<file path="src/rtl/nvme_pkg.sv">
// Shared constants for the NVMe command path: scheduler state codes, admin opcodes, CID width.
package nvme_pkg;

  localparam int CID_W = 16;
  localparam int OPC_W = 8;

  localparam logic [2:0] SCH_IDLE  = 3'd0;
  localparam logic [2:0] SCH_ARB   = 3'd1;
  localparam logic [2:0] SCH_ISSUE = 3'd2;
  localparam logic [2:0] SCH_WAIT  = 3'd3;
  localparam logic [2:0] SCH_DONE  = 3'd4;
  localparam logic [2:0] SCH_ERR   = 3'd5;

  localparam logic [OPC_W-1:0] OPC_DELETE_IOSQ  = 8'h00;
  localparam logic [OPC_W-1:0] OPC_CREATE_IOSQ  = 8'h01;
  localparam logic [OPC_W-1:0] OPC_GET_LOG_PAGE = 8'h02;
  localparam logic [OPC_W-1:0] OPC_DELETE_IOCQ  = 8'h04;
  localparam logic [OPC_W-1:0] OPC_CREATE_IOCQ  = 8'h05;
  localparam logic [OPC_W-1:0] OPC_IDENTIFY     = 8'h06;
  localparam logic [OPC_W-1:0] OPC_ABORT        = 8'h08;
  localparam logic [OPC_W-1:0] OPC_SET_FEATURES = 8'h09;
  localparam logic [OPC_W-1:0] OPC_GET_FEATURES = 8'h0A;

  // Requester index successor with wrap at n-1; indices never exceed 3 bits.
  function automatic logic [3:0] wrap_inc(input logic [3:0] idx, input int unsigned n);
    return (idx == 4'(n - 1)) ? 4'd0 : idx + 4'd1;
  endfunction

endpackage

</file>
<file path="src/rtl/nvme_cmd_sched_rr_arbiter.sv">
// Combinational round-robin picker: first set request at or after ptr_i, wrapping N-1 -> 0.
module rr_arbiter #(
  parameter int N  = 4,
  parameter int IW = $clog2(N)
) (
  input  logic [N-1:0]  req_i,
  input  logic [IW-1:0] ptr_i,
  output logic [N-1:0]  gnt_o,
  output logic [IW-1:0] idx_o,
  output logic          any_o
);

  logic [IW:0] cand;

  always_comb begin
    gnt_o = '0;
    idx_o = '0;
    any_o = 1'b0;
    cand  = '0;
    for (int k = 0; k < N; k++) begin
      cand = {1'b0, ptr_i} + (IW+1)'(k);
      if (cand >= (IW+1)'(N)) cand = cand - (IW+1)'(N);
      if (!any_o && req_i[cand[IW-1:0]]) begin
        any_o             = 1'b1;
        idx_o             = cand[IW-1:0];
        gnt_o[cand[IW-1:0]] = 1'b1;
      end
    end
  end

endmodule

</file>
<file path="src/rtl/nvme_cmd_sched.sv">
// Round-robin command scheduler sharing the tx_cc encoder among NUM_REQ requesters,
// with CID assignment, send_cmd/send_cmd_done handshake and a timeout watchdog.
module nvme_cmd_sched
  import nvme_pkg::*;
#(
  parameter int                NUM_REQ     = 4,
  parameter int                TIMEOUT_CYC = 4096,
  parameter logic [CID_W-1:0]  CID_INIT    = 16'h0
) (
  input  logic                   user_clk,
  input  logic                   user_reset_n,
  input  logic                   user_lnk_up,
  input  logic [NUM_REQ-1:0]     req,
  input  logic [8*NUM_REQ-1:0]   req_opcode,
  output logic [NUM_REQ-1:0]     grant,
  output logic [NUM_REQ-1:0]     done,
  output logic [NUM_REQ-1:0]     err,
  output logic [OPC_W-1:0]       cmd_opcode,
  output logic [CID_W-1:0]       cmd_cid,
  output logic                   send_cmd,
  input  logic [3:0]             cc_tready,
  input  logic                   send_cmd_done,
  output logic                   busy
);

  localparam int IW = $clog2(NUM_REQ);
  localparam int TW = $clog2(TIMEOUT_CYC) + 1;

  logic [2:0]           state_q, state_d;
  logic [IW-1:0]        ptr_q, ptr_d;
  logic [IW-1:0]        win_q, win_d;
  logic [TW-1:0]        timer_q, timer_d;
  logic [NUM_REQ-1:0]   grant_q, grant_d;
  logic [NUM_REQ-1:0]   done_q, done_d;
  logic [NUM_REQ-1:0]   err_q, err_d;
  logic                 send_q, send_d;
  logic                 busy_q, busy_d;
  logic [OPC_W-1:0]     opc_q, opc_d;
  logic [CID_W-1:0]     cid_q, cid_d;
  logic                 sdone_prev_q;
  logic                 sdone_rise;

  logic [NUM_REQ-1:0]   arb_gnt;
  logic [IW-1:0]        arb_idx;
  logic                 arb_any;
  logic [OPC_W-1:0]     opc_arr [NUM_REQ];

  for (genvar gi = 0; gi < NUM_REQ; gi++) begin : g_opc
    assign opc_arr[gi] = req_opcode[OPC_W*gi +: OPC_W];
  end

  rr_arbiter #(.N(NUM_REQ), .IW(IW)) u_arb (
    .req_i (req),
    .ptr_i (ptr_q),
    .gnt_o (arb_gnt),
    .idx_o (arb_idx),
    .any_o (arb_any)
  );

  // A level already high when WAIT is entered must not count as completion.
  assign sdone_rise = send_cmd_done & ~sdone_prev_q;

  always_comb begin
    state_d = state_q;
    ptr_d   = ptr_q;
    win_d   = win_q;
    timer_d = timer_q;
    grant_d = grant_q;
    done_d  = '0;
    err_d   = '0;
    send_d  = send_q;
    opc_d   = opc_q;
    cid_d   = cid_q;
    case (state_q)
      SCH_IDLE: begin
        if (|req) state_d = SCH_ARB;
      end
      SCH_ARB: begin
        if (arb_any) begin
          grant_d = arb_gnt;
          win_d   = arb_idx;
          opc_d   = opc_arr[arb_idx];
          send_d  = 1'b1;
          state_d = SCH_ISSUE;
        end else begin
          state_d = SCH_IDLE;
        end
      end
      SCH_ISSUE: begin
        if (|cc_tready && send_q) begin
          send_d  = 1'b0;
          timer_d = '0;
          state_d = SCH_WAIT;
        end
      end
      SCH_WAIT: begin
        if (timer_q != {TW{1'b1}}) timer_d = timer_q + 1'b1;
        if (sdone_rise) begin
          done_d  = grant_q;
          state_d = SCH_DONE;
        end else if (timer_q == TW'(TIMEOUT_CYC - 1)) begin
          err_d   = grant_q;
          state_d = SCH_ERR;
        end
      end
      SCH_DONE: begin
        grant_d = '0;
        cid_d   = cid_q + 1'b1;
        ptr_d   = IW'(wrap_inc(4'(win_q), NUM_REQ));
        state_d = SCH_IDLE;
      end
      SCH_ERR: begin
        grant_d = '0;
        ptr_d   = IW'(wrap_inc(4'(win_q), NUM_REQ));
        state_d = SCH_IDLE;
      end
      default: begin
        grant_d = '0;
        send_d  = 1'b0;
        state_d = SCH_IDLE;
      end
    endcase
    busy_d = (state_d != SCH_IDLE);
  end

  // Link-down is treated exactly like reset; an in-flight command is dropped silently.
  always_ff @(posedge user_clk) begin
    if (!user_reset_n || !user_lnk_up) begin
      state_q      <= SCH_IDLE;
      ptr_q        <= '0;
      win_q        <= '0;
      timer_q      <= '0;
      grant_q      <= '0;
      done_q       <= '0;
      err_q        <= '0;
      send_q       <= 1'b0;
      busy_q       <= 1'b0;
      opc_q        <= '0;
      cid_q        <= CID_INIT;
      sdone_prev_q <= 1'b0;
    end else begin
      state_q      <= state_d;
      ptr_q        <= ptr_d;
      win_q        <= win_d;
      timer_q      <= timer_d;
      grant_q      <= grant_d;
      done_q       <= done_d;
      err_q        <= err_d;
      send_q       <= send_d;
      busy_q       <= busy_d;
      opc_q        <= opc_d;
      cid_q        <= cid_d;
      sdone_prev_q <= send_cmd_done;
    end
  end

  assign grant      = grant_q;
  assign done       = done_q;
  assign err        = err_q;
  assign send_cmd   = send_q;
  assign busy       = busy_q;
  assign cmd_opcode = opc_q;
  assign cmd_cid    = cid_q;

endmodule

</file>
<file path="config.mk">
export PLATFORM = asap7
export DESIGN_NAME = nvme_cmd_sched
export DESIGN_NICKNAME = d
export VERILOG_FILES = /design/src/rtl/nvme_pkg.sv /design/src/rtl/nvme_cmd_sched_rr_arbiter.sv /design/src/rtl/nvme_cmd_sched.sv
export SDC_FILE = /design/constraint.sdc
export NUM_CORES = 1
export LEC_CHECK = 0
export ABC_AREA = 1
export BUFFER_PORTS_ARGS = -buffer_cell BUFx2_ASAP7_75t_R
export CORE_UTILIZATION = 56
export CORNER = TC
export DETAILED_ROUTE_END_ITERATION = 8
export HOLD_SLACK_MARGIN = 6.0
export PLACE_DENSITY = 0.82
export SLEW_MARGIN = 0
export SYNTH_ARGS = -nofsm -noshare
export SYNTH_HDL_FRONTEND = slang
export SYNTH_SLANG_ARGS = --single-unit
</file>
<file path="constraint.sdc">
# times in ps, capacitances in fF
create_clock -name user_clk -period 350 [get_ports user_clk]
set_input_delay 70 -clock user_clk [delete_from_list [all_inputs] [get_ports user_clk]]
set_output_delay 70 -clock user_clk [all_outputs]
set_load 5 [all_outputs]
</file>
== After elaboration in Yosys (flattened, before gate mapping) ==
Cells that the tools add are included.
Storage, ports and cells
  register bits after elaboration: 59
  input port bits: 44
  output and inout bits: 38
  logic and storage cells: 135
Operators by class
  add/subtract/negate cells: 10
  order comparisons: 13
  equality and inequality tests: 11
  muxes and demuxes: 50
  bitwise gates (word level): 11
  reduce and logical (&&, ||, !) cells: 28
Operator list (number)
  $mux 13: 2
  $pmux 13 s2: 1
  $mux 2: 10
  $mux 4: 5
  $add 16x1->16 const B: 1
  $bmux 8 s2: 1
  $mux 8: 2
  $reduce_or 4->1: 4
  $mux 1: 14
  $add 13x1->13 const B: 1
  $eq 13x12->1 const B: 1
  $ne 13x13->1 const B: 1
  $ge 3x3->1 const B: 4
  $lt 2x3->1 const B: 4
  $mux 3: 4
  $or 4x4->4: 3
  $pmux 3 s4: 1
  $bmux 1 s2: 4
  $demux 1 s2: 4
  $ge 2x1->1 const B: 4
  $logic_and 1x1->1: 8
  $pmux 4 s2: 1
  $sub 2x1->2 const B: 4
  $add 2x2->3 const B: 2
  other kinds (21): 37

== Longest topological paths before layout ==
Gate-level depths: netlist (run 1).
  depth after elaboration: 18
  depth in mapped cells: 13
  gate-level depth less buffers: 12

== Modules after synthesis ==
From an unflattened synthesis (run 1), not the netlist that was laid out.
Second synthesis, totals
  cell total of the unflattened synthesis: 482
  area total of the unflattened synthesis: 57.766 µm²
By module, submodules not included
  nvme_cmd_sched: instances 1, cells an instance 402, area an instance 49.222 µm², sequential area each 17.204 µm²
  rr_arbiter: instances 1, cells an instance 80, area an instance 8.544 µm², sequential area each 0.000 µm²

== Worst setup path after synthesis (run 1) ==
OpenSTA, ideal clock, no wires.
  path kind: reg-to-reg
  start: register ptr_q[0]
  end: register win_q[1]
  setup time: 20.2 ps
  arrival: 315.4 ps
  required time: 329.8 ps
  slack: 14.5 ps
  cell stages (with the launch flop): 10
  path buffers: 1
  clock period less this slack: 335.5 ps
  cell sequence: DFFHQNx1 -> BUFx6f -> XOR2x2 -> OAI21x1 -> AOI21x1 -> NAND2x2 -> OAI21x1 -> NOR2x2 -> NAND2x2 -> AND3x2
On the way
  longest elaborated chain between the ends: 15
  elaborated cells on any way between the ends: 38
  those cells by class: add/sub (7); order compare (4); mux (20); reduce/logical (7)
RTL lines
  start: declaration: line nvme_cmd_sched.sv:30  | logic [IW-1:0] ptr_q, ptr_d;
  start signal: assignment: line nvme_cmd_sched.sv:143  | ptr_q <= ptr_d;
  branches (longest 15 deep; another with $add 2x1->3)
  end signal: assignment: line nvme_cmd_sched.sv:144  | win_q <= win_d;
  end: declaration: line nvme_cmd_sched.sv:31  | logic [IW-1:0] win_q, win_d;
Several ways; the timed one is not identified. The select of a mux whose other input is x is not followed.
A chain may end at the register's enable or synchronous reset.

== Final worst setup path (run 1) ==
  start: register ptr_q[0]
  end: register opc_q[4] (netlist: cmd_opcode[4])
On the way
  longest elaborated chain between the ends: 18
  elaborated cells on any way between the ends: 42
  those cells by class: add/sub (7); order compare (4); mux (23); bitwise (1); reduce/logical (7)
RTL lines
  branches (longest 18 deep; another with $add 2x1->3)
  end signal: assignment: line nvme_cmd_sched.sv:151  | opc_q <= opc_d;
  end: declaration: line nvme_cmd_sched.sv:38  | logic [OPC_W-1:0] opc_q, opc_d;
Several ways; the timed one is not identified. The select of a mux whose other input is x is not followed.

==> results.tsv, run 1 <==
stage	metric	value	unit
die	initial core utilization	56.9	%
die	die area	140	sq um
sta	f_max	2950	MHz
global_routing	vias in the first global route	4025	
min_path	hold path endpoint	sdone_prev_q	
cts	clock-pin slew on the worst setup and hold paths	34	ps
cts	Skew-Pair Late Insertion Delay	63	ps
finish	fill cell count	518	
cts	CTS root buffer	BUFx2	
drt	Antenna Violating Nets Remaining	0	
critical_path	crit path max-delay cell type	DFFHQNx1	
die	die extent in y	11.8	um
sta	clk_skew	5.73	ps
sta	Final Cycle Share	96.7	%
die	I/O pin cnt	82	
drt	Initial DRC Count	103	
critical_path	CP dominant cell by count	OAI21x1	
cts	Post-CTS Resized	0	
critical_path	crit-path leading delay family	compound AO/OA/AOI/OAI gates	
critical_path	Slowest Stage Delay on Critical Path	66	ps
synthesis	Synth Area per Inst	0.116	sq um
finish	design area	64.4	sq um
finish	diode count	0	
synthesis	syn nets	509	
drt	per-cell routed wire length	1.49	um
sta	max_slew headroom	66.4	%
placement	Placer Congestion	0.548	
drt	DRC viols	0	
cts	CTS tree	done	
sta	final hold viol count	0	
finish	share of cells above drive strength 1	30.3	%
min_path	Hold Startpoint	user_lnk_up	
finish	Final #Nets	610	
finish	final cell count without fillers	643	
drt	Vias	4083	
placement	input/output buffers	81	
global_routing	first-pass GRT wire length	1630	um
critical_path	CP Class	flip-flop to flip-flop	
power_and_ir_drop	pwr/cell area	6310	nW/um^2
sta	Final setup viols	0	
placement	placed cells	625	
critical_path	reg-to-reg slack, setup	11	ps
cts	clock tree buffer depth	2	
sta	fin crit period	339	ps
die	number of cell rows	36	
critical_path	Reg2Reg Capture Point	cmd_opcode[4]	
synthesis	Synth area leaders	DFFHQNx1 32%, NAND2x1 13%, NOR2x1 8.4%	
critical_path	CP bufs+invs	2	
synthesis	synthesized instance count	465	
global_routing	GRT Overall Usage	8.81	%
drt	Avg Vias per Cell	6.35	
critical_path	FF-to-FF Start	ptr_q[0]	
critical_path	nature of the critical path endpoint	flip-flop	
min_path	Hold Path Cell Cnt	2	
critical_path	CP Cell Sequence	BUFx6f, XNOR2x2, OAI21x1, NAND2x2, OAI21x1, OAI21x1, BUFx6f, NAND2x1, AOI21x1, NOR2x1, AOI21x1	
cts	CTS Buf Count	9	
drt	Pre-antenna DRT Iters	2	
run	maxcap violations	0	
status	outcome	finished, final reports clean	
synthesis	Yosys reg bits	59	
sta	setup TNS	0	ps
cts	clock net sink count	59	
critical_path	FF-to-FF path depth	11	
global_routing	largest net degree at the start of global routing	20	
sta	Worst-Margin Slew	108	ps
placement	post-DP HPWL	794	um
die	Die Wd	11.8	um
sta	Final Max Slew Viols	0	
synthesis	area leader, netlist	DFFHQNx1	
sta	RSZ-0062 raised after global routing	false	
synthesis	Cell variety after synth	37	
global_routing	grt total ovfl	0	
critical_path	Crit Path Max Fanout	16	
finish	area delta synth->final	19.2	%
synthesis	Synth warnings	1	
critical_path	Crit path required time	400	ps
min_path	Hold/Removal Path Class	primary input to flip-flop	
critical_path	CP arrival	388	ps
critical_path	Startpoint Class	flip-flop	
power_and_ir_drop	Max IR drop VDD	2.84	mV
drt	Routed WL	961	um
cts	Max H-tree Level	3	
placement	Placed Area	62.6	sq um
synthesis	Post-Syn Area	54.0	sq um
synthesis	sequential area share after synthesis	31.8	%
power_and_ir_drop	leakage	58.0	nW
die	core area	95.0	sq um
synthesis	top-area cell type share of the netlist area	31.8	%
## where the power goes
group	internal, mW	switching (mW)
Clock	0.0607	0.0793
Combinational	0.0255	0.0388
Sequential	0.201	0.00118
Total	0.287	0.119
## timing repair
item                                    4_1_cts  5_1_grt
hold buffers                                  0        0
endpoints found under the setup margin        0        7
setup buffers                                 0        2
## routing by layer
| layer | share of wire, % | wire [um] | vias to the layer above | GRT usage, % |
|---|---|---|---|---|
| M3 | 53 | 507 | 173 | 19.6 |
| M7 | 0 | 0 | - | 0 |
| M2 | 35 | 334 | 2132 | 16.8 |
| M1 | - | - | 1714 | - |
| M5 | 6.2 | 60 | 0 | 4.19 |
| M4 | 6.2 | 60 | 64 | 2.24 |
| M6 | 0 | 0 | 0 | 0 |
## synth_stat cells
master	instances
INVx1	68
AND3x2	1
AOI221x1	1
BUFx3	2
OR2x2	2
AO21x1	14
NOR2x2	1
OR4x1	2
NOR3x1	2
NAND2x1	78
AND5x1	4
OA211x2	4
INVx2	4
AO22x1	1
BUFx2	5
AND2x2	13
AND2x4	1
AOI22x1	1
XNOR2x2	1
NAND3x1	2
XOR2x2	2
NAND2x2	5
OR5x1	1
OAI22x1	1
AOI211x1	2
AOI21x1	32
BUFx6f	5
AO221x1	1
BUFx4f	2
AND3x1	29
DFFHQNx1	59
OAI21x1	36
OA21x2	19
OR3x1	4
AND4x1	7
NOR2x1	52
AO32x1	1
## cells in the final DEF, fill, tap and decap left out, drive strengths merged, types with 7 or more instances in the layout
cell type	synthesis	final
BUF	14	116
NAND2	83	83
INV	72	76
DFFHQN	59	59
NOR2	53	53
OAI21	36	36
AOI21	32	32
AND3	30	30
OA21	19	19
AO21	14	14
AND2	14	14
AND4	7	7
## cell type report
class | instances | area [sq um] | share of cell area [%]
flip-flops and latches | 59 | 17.2 | 26.7
repair buffers | 104 | 8.21 | 12.7
multi-input cells | 320 | 32.1 | 49.9
inverters | 72 | 3.21 | 4.98
well taps | 72 | 2.10 | 3.26
clock buffers | 12 | 1.18 | 1.83
clock inverters | 4 | 0.365 | 0.566
## flip-flops by register name, indices dropped and copies added (netlist names)
| name | count |
|---|---|
| cmd_cid | 16 |
| timer_q | 13 |
| cmd_opcode | 8 |
| done | 4 |
| err | 4 |
| grant | 4 |
| state_q | 3 |
| ptr_q | 2 |
| win_q | 2 |
| busy | 1 |
| sdone_prev_q | 1 |
| send_cmd | 1 |
## worst reg2reg max path, stage by stage, from the launching register on
cell and delay, ps:
DFFHQNx1 66, BUFx6f 30, XNOR2x2 44, OAI21x1 28
NAND2x2 24, OAI21x1 19, OAI21x1 23, BUFx6f 32
NAND2x1 18, AOI21x1 14, NOR2x1 16, AOI21x1 13
## worst max path at each step
stage                   from            end  slack (ps)  cells after the start
floorplan           ptr_q[0]       win_q[1]          14                      9
global placement    ptr_q[0]  cmd_opcode[4]          15                     12
detailed placement  ptr_q[0]  cmd_opcode[4]           8                     12
CTS                 ptr_q[0]  cmd_opcode[4]           6                     12
global route        ptr_q[0]  cmd_opcode[4]         0.6                     11
finish              ptr_q[0]  cmd_opcode[4]          11                     11
## stage by stage
step	hold WS, ps	power (mW)	util, %	worst slack, ps
global route	18.4	0.418	67.8	0.646
CTS	21.4	0.408	67.5	6.34
detailed placement	54.5	0.275	65.9	8.27
finish	23.1	0.406	67.8	11.5
global placement	53.0	0.274	65.9	14.5
floorplan	51.5	0.258	-	14.5
## cells by family (layout without fill, tap and decap cells)
logic type / Yosys count / count (layout) / synth area share, %
simple gates: 204 / 204 / 34.9
flops: 59 / 59 / 31.8
buf+inv: 86 / 192 / 8.72
compound gates: 113 / 113 / 23.7
xor+xnor: 3 / 3 / 0.890
Note: power is estimated with default switching activity, not from simulation.
==> run 2: changes to the inputs <==
Settings changed: CORE_UTILIZATION 56 to 57, SYNTH_HIERARCHICAL from default to 1, SYNTH_MINIMUM_KEEP_SIZE from default to 0.
==> run 2 against run 1 <==
Compared with the run above: the run now ends with negative setup slack unresolved; die area is 4.2% higher; critical path type unchanged; sequential power about the same; routed wire length grew 9.1%; worst setup slack got worse by 23 ps; clock skew is 1.0 ps lower; clock power about the same; clock-buffer cell count is 4 higher; final cell count rose by 5.3%.
==> results.tsv, run 2 <==
stage	metric	value	unit
critical_path	Crit Path Max Fanout	7	
critical_path	Startpoint Class	flip-flop	
synthesis	ys flop type	DFFHQNx1	
min_path	Hold/Removal Path Class	primary input to flip-flop	
synthesis	Synth warnings	33	
sta	Final Max Slew Viols	0	
cts	clock net sink count	59	
sta	final hold viol count	0	
min_path	Hold Startpoint	user_reset_n	
die	die area	146	sq um
global_routing	grt total ovfl	0	
synthesis	Post-Syn Area	57.8	sq um
cts	Max H-tree Level	3	
critical_path	reg-to-reg slack, setup	-11	ps
sta	clk_skew	4.73	ps
cts	Skew-Pair Late Insertion Delay	61	ps
sta	max_slew headroom	41.1	%
cts	clock-pin slew on the worst setup and hold paths	30	ps
drt	Avg Vias per Cell	6.25	
sta	Final setup viols	8	
power_and_ir_drop	Max IR drop VDD	2.17	mV
placement	Placer Congestion	0.520	
synthesis	synthesized instance count	482	
drt	Max Used Layer	M5	
status	failing checks	negative setup slack	
die	die extent in y	12.1	um
die	Die Wd	12.1	um
global_routing	first-pass GRT wire length	1810	um
cts	clock tree buffer depth	2	
critical_path	FF-to-FF Start	ptr_q[0]	
synthesis	Synth Area per Inst	0.120	sq um
synthesis	commonest cells in the netlist	74 x INVx1, 59 x DFFHQNx1, 57 x NAND2x1, 43 x NOR2x1, 41 x OA21x2	
drt	per-cell routed wire length	1.55	um
drt	DR WL M3	523	um
critical_path	Crit path required time	408	ps
power_and_ir_drop	leakage	65.7	nW
drt	routed wl M4	114	um
critical_path	CP Class	flip-flop to flip-flop	
finish	fill cell count	506	
placement	post-DP HPWL	856	um
finish	commonest non-fill, non-tap cell in the layout	BUFx2	
drt	Routed WL	1050	um
finish	most frequent cells in the layout	94 x BUFx2, 70 x INVx1, 59 x DFFHQNx1	
finish	number of flip-flops under the largest register name	16	
die	I/O pin cnt	82	
run	maxcap violations	0	
synthesis	most common cell in the netlist	INVx1	
critical_path	Reg2Reg Capture Point	cmd_opcode[4]	
drt	M2 wire length	371	um
critical_path	FF-to-FF path depth	13	
status	outcome	finished, violations left	
finish	diode count	0	
sta	Worst Slack Setup Final	-11.4	ps
global_routing	vias in the first global route	4218	
cts	CTS root buffer	BUFx2	
finish	Final #Nets	644	
cts	CTS tree	done	
cts	CTS Buf Count	9	
synthesis	Synth area leaders	DFFHQNx1 30%, NAND2x1 8.6%, AOI21x1 7.5%	
synthesis	Cell variety after synth	34	
synthesis	ys async rst share	0	%
sta	Hold WS	23.0	ps
critical_path	CP arrival	420	ps
finish	area delta synth->final	21.6	%
placement	input/output buffers	81	
synthesis	area leader, netlist	DFFHQNx1	
sta	setup TNS	-63.7	ps
synthesis	Yosys reg bits	59	
die	initial core utilization	59.5	%
sta	Final Cycle Share	103	%
synthesis	syn nets	526	
die	number of cell rows	36	
sta	fin crit period	361	ps
global_routing	largest net degree at the start of global routing	20	
synthesis	top-area cell type share of the netlist area	29.8	%
critical_path	nature of the critical path endpoint	flip-flop	
drt	Initial DRC Count	47	
placement	DP Worst Slack	-11.1	ps
drt	DRC viols	0	
drt	Pre-antenna DRT Iters	4	
drt	Vias	4230	
drt	Antenna Violating Nets Remaining	0	
sta	RSZ-0062 raised after global routing	true	
die	core area	97.1	sq um
min_path	hold path endpoint	sdone_prev_q	
synthesis	sequential area share after synthesis	29.8	%
finish	Core Util, Final	72.3	%
sta	f_max	2770	MHz
sta	Worst-Margin Slew	188	ps
global_routing	GRT Overall Usage	9.24	%
power_and_ir_drop	pwr/cell area	5820	nW/um^2
min_path	Hold Path Cell Cnt	2	
finish	share of cells above drive strength 1	42.0	%
## run 2: cell types whose count changed in the layout (fill, tap and decap cells not counted), sizes merged, moves of 6 or more
cell	before	now
BUF	116	138
OA21	19	41
OAI21	36	16
NAND2	83	65
NAND3	2	19
AND3	30	21
AND2	14	22
INV	76	84
AOI211	2	8
## run 2: cell type report
type	instances	area [sq um]	area share, %
multi-input cells	324	35.6	50.7
flip-flops and latches	59	17.2	24.5
repair buffers	122	9.83	14.0
inverters	84	3.95	5.63
well taps	72	2.10	2.99
clock buffers	16	1.52	2.16
## run 2: stage by stage
stage	power [mW]	std cells	area, sq um
2_1_floorplan	0.259	482	58.0
3_3_place_gp	0.278	653	67.5
3_5_place_dp	0.278	653	67.5
4_1_cts	0.409	673	69.4
5_1_grt	0.421	677	70.2
6_report	0.409	677	70.2
## run 2: cell families (layout without fill, tap and decap cells)
kind of cell    Yosys count  count (layout)  share of synthesized area, %
buf+inv                  99             222                          9.46
flops                    59              59                          29.8
compound gates          126             126                          24.7
xor+xnor                  8               8                          2.22
simple gates            190             190                          33.8
## run 2: worst max-delay path: stages, from the launching register on
cell	delay, ps
DFFHQNx1	63
INVx2	13
BUFx6f	23
XOR2x2	39
OAI21x1	20
NAND2x1	21
NOR2x2	18
NOR2x1	15
AOI22x1	24
BUFx6f	29
OA21x2	24
OA21x2	16
OR3x1	26
OA21x2	23
## run 2: repair_timing
item / CTS / global route
pin swaps: 7 / 10
hold buffers: 0 / 0
resized for setup: 2 / 11
cloned: 2 / 0
setup endpoints to repair: 13 / 17
hold endpoints to repair: 0 / 0
setup buffers: 2 / 4
## run 2: routing by layer
metal | vias to the layer above | GRT usage [%]
M7 | - | 0
M6 | 0 | 0
M5 | 0 | 3.40
M4 | 40 | 3.96
M3 | 188 | 18.9
M2 | 2217 | 18.8
M1 | 1785 | -
## run 2: how the worst max path moves through the flow
| stage | startpoint | to | depth (start not counted) |
|---|---|---|---|
| floorplan | ptr_q[0] | cmd_opcode[1] | 12 |
| global placement | ptr_q[0] | cmd_opcode[7] | 15 |
| detailed placement | ptr_q[0] | cmd_opcode[5] | 13 |
| CTS | ptr_q[0] | cmd_opcode[5] | 14 |
| global route | ptr_q[0] | cmd_opcode[5] | 13 |
| finish | ptr_q[0] | cmd_opcode[4] | 13 |
## run 2: report_power, final
part	internal, mW	switching [mW]
Combinational	0.0337	0.0353
Sequential	0.201	0.00209
Clock	0.0679	0.0688
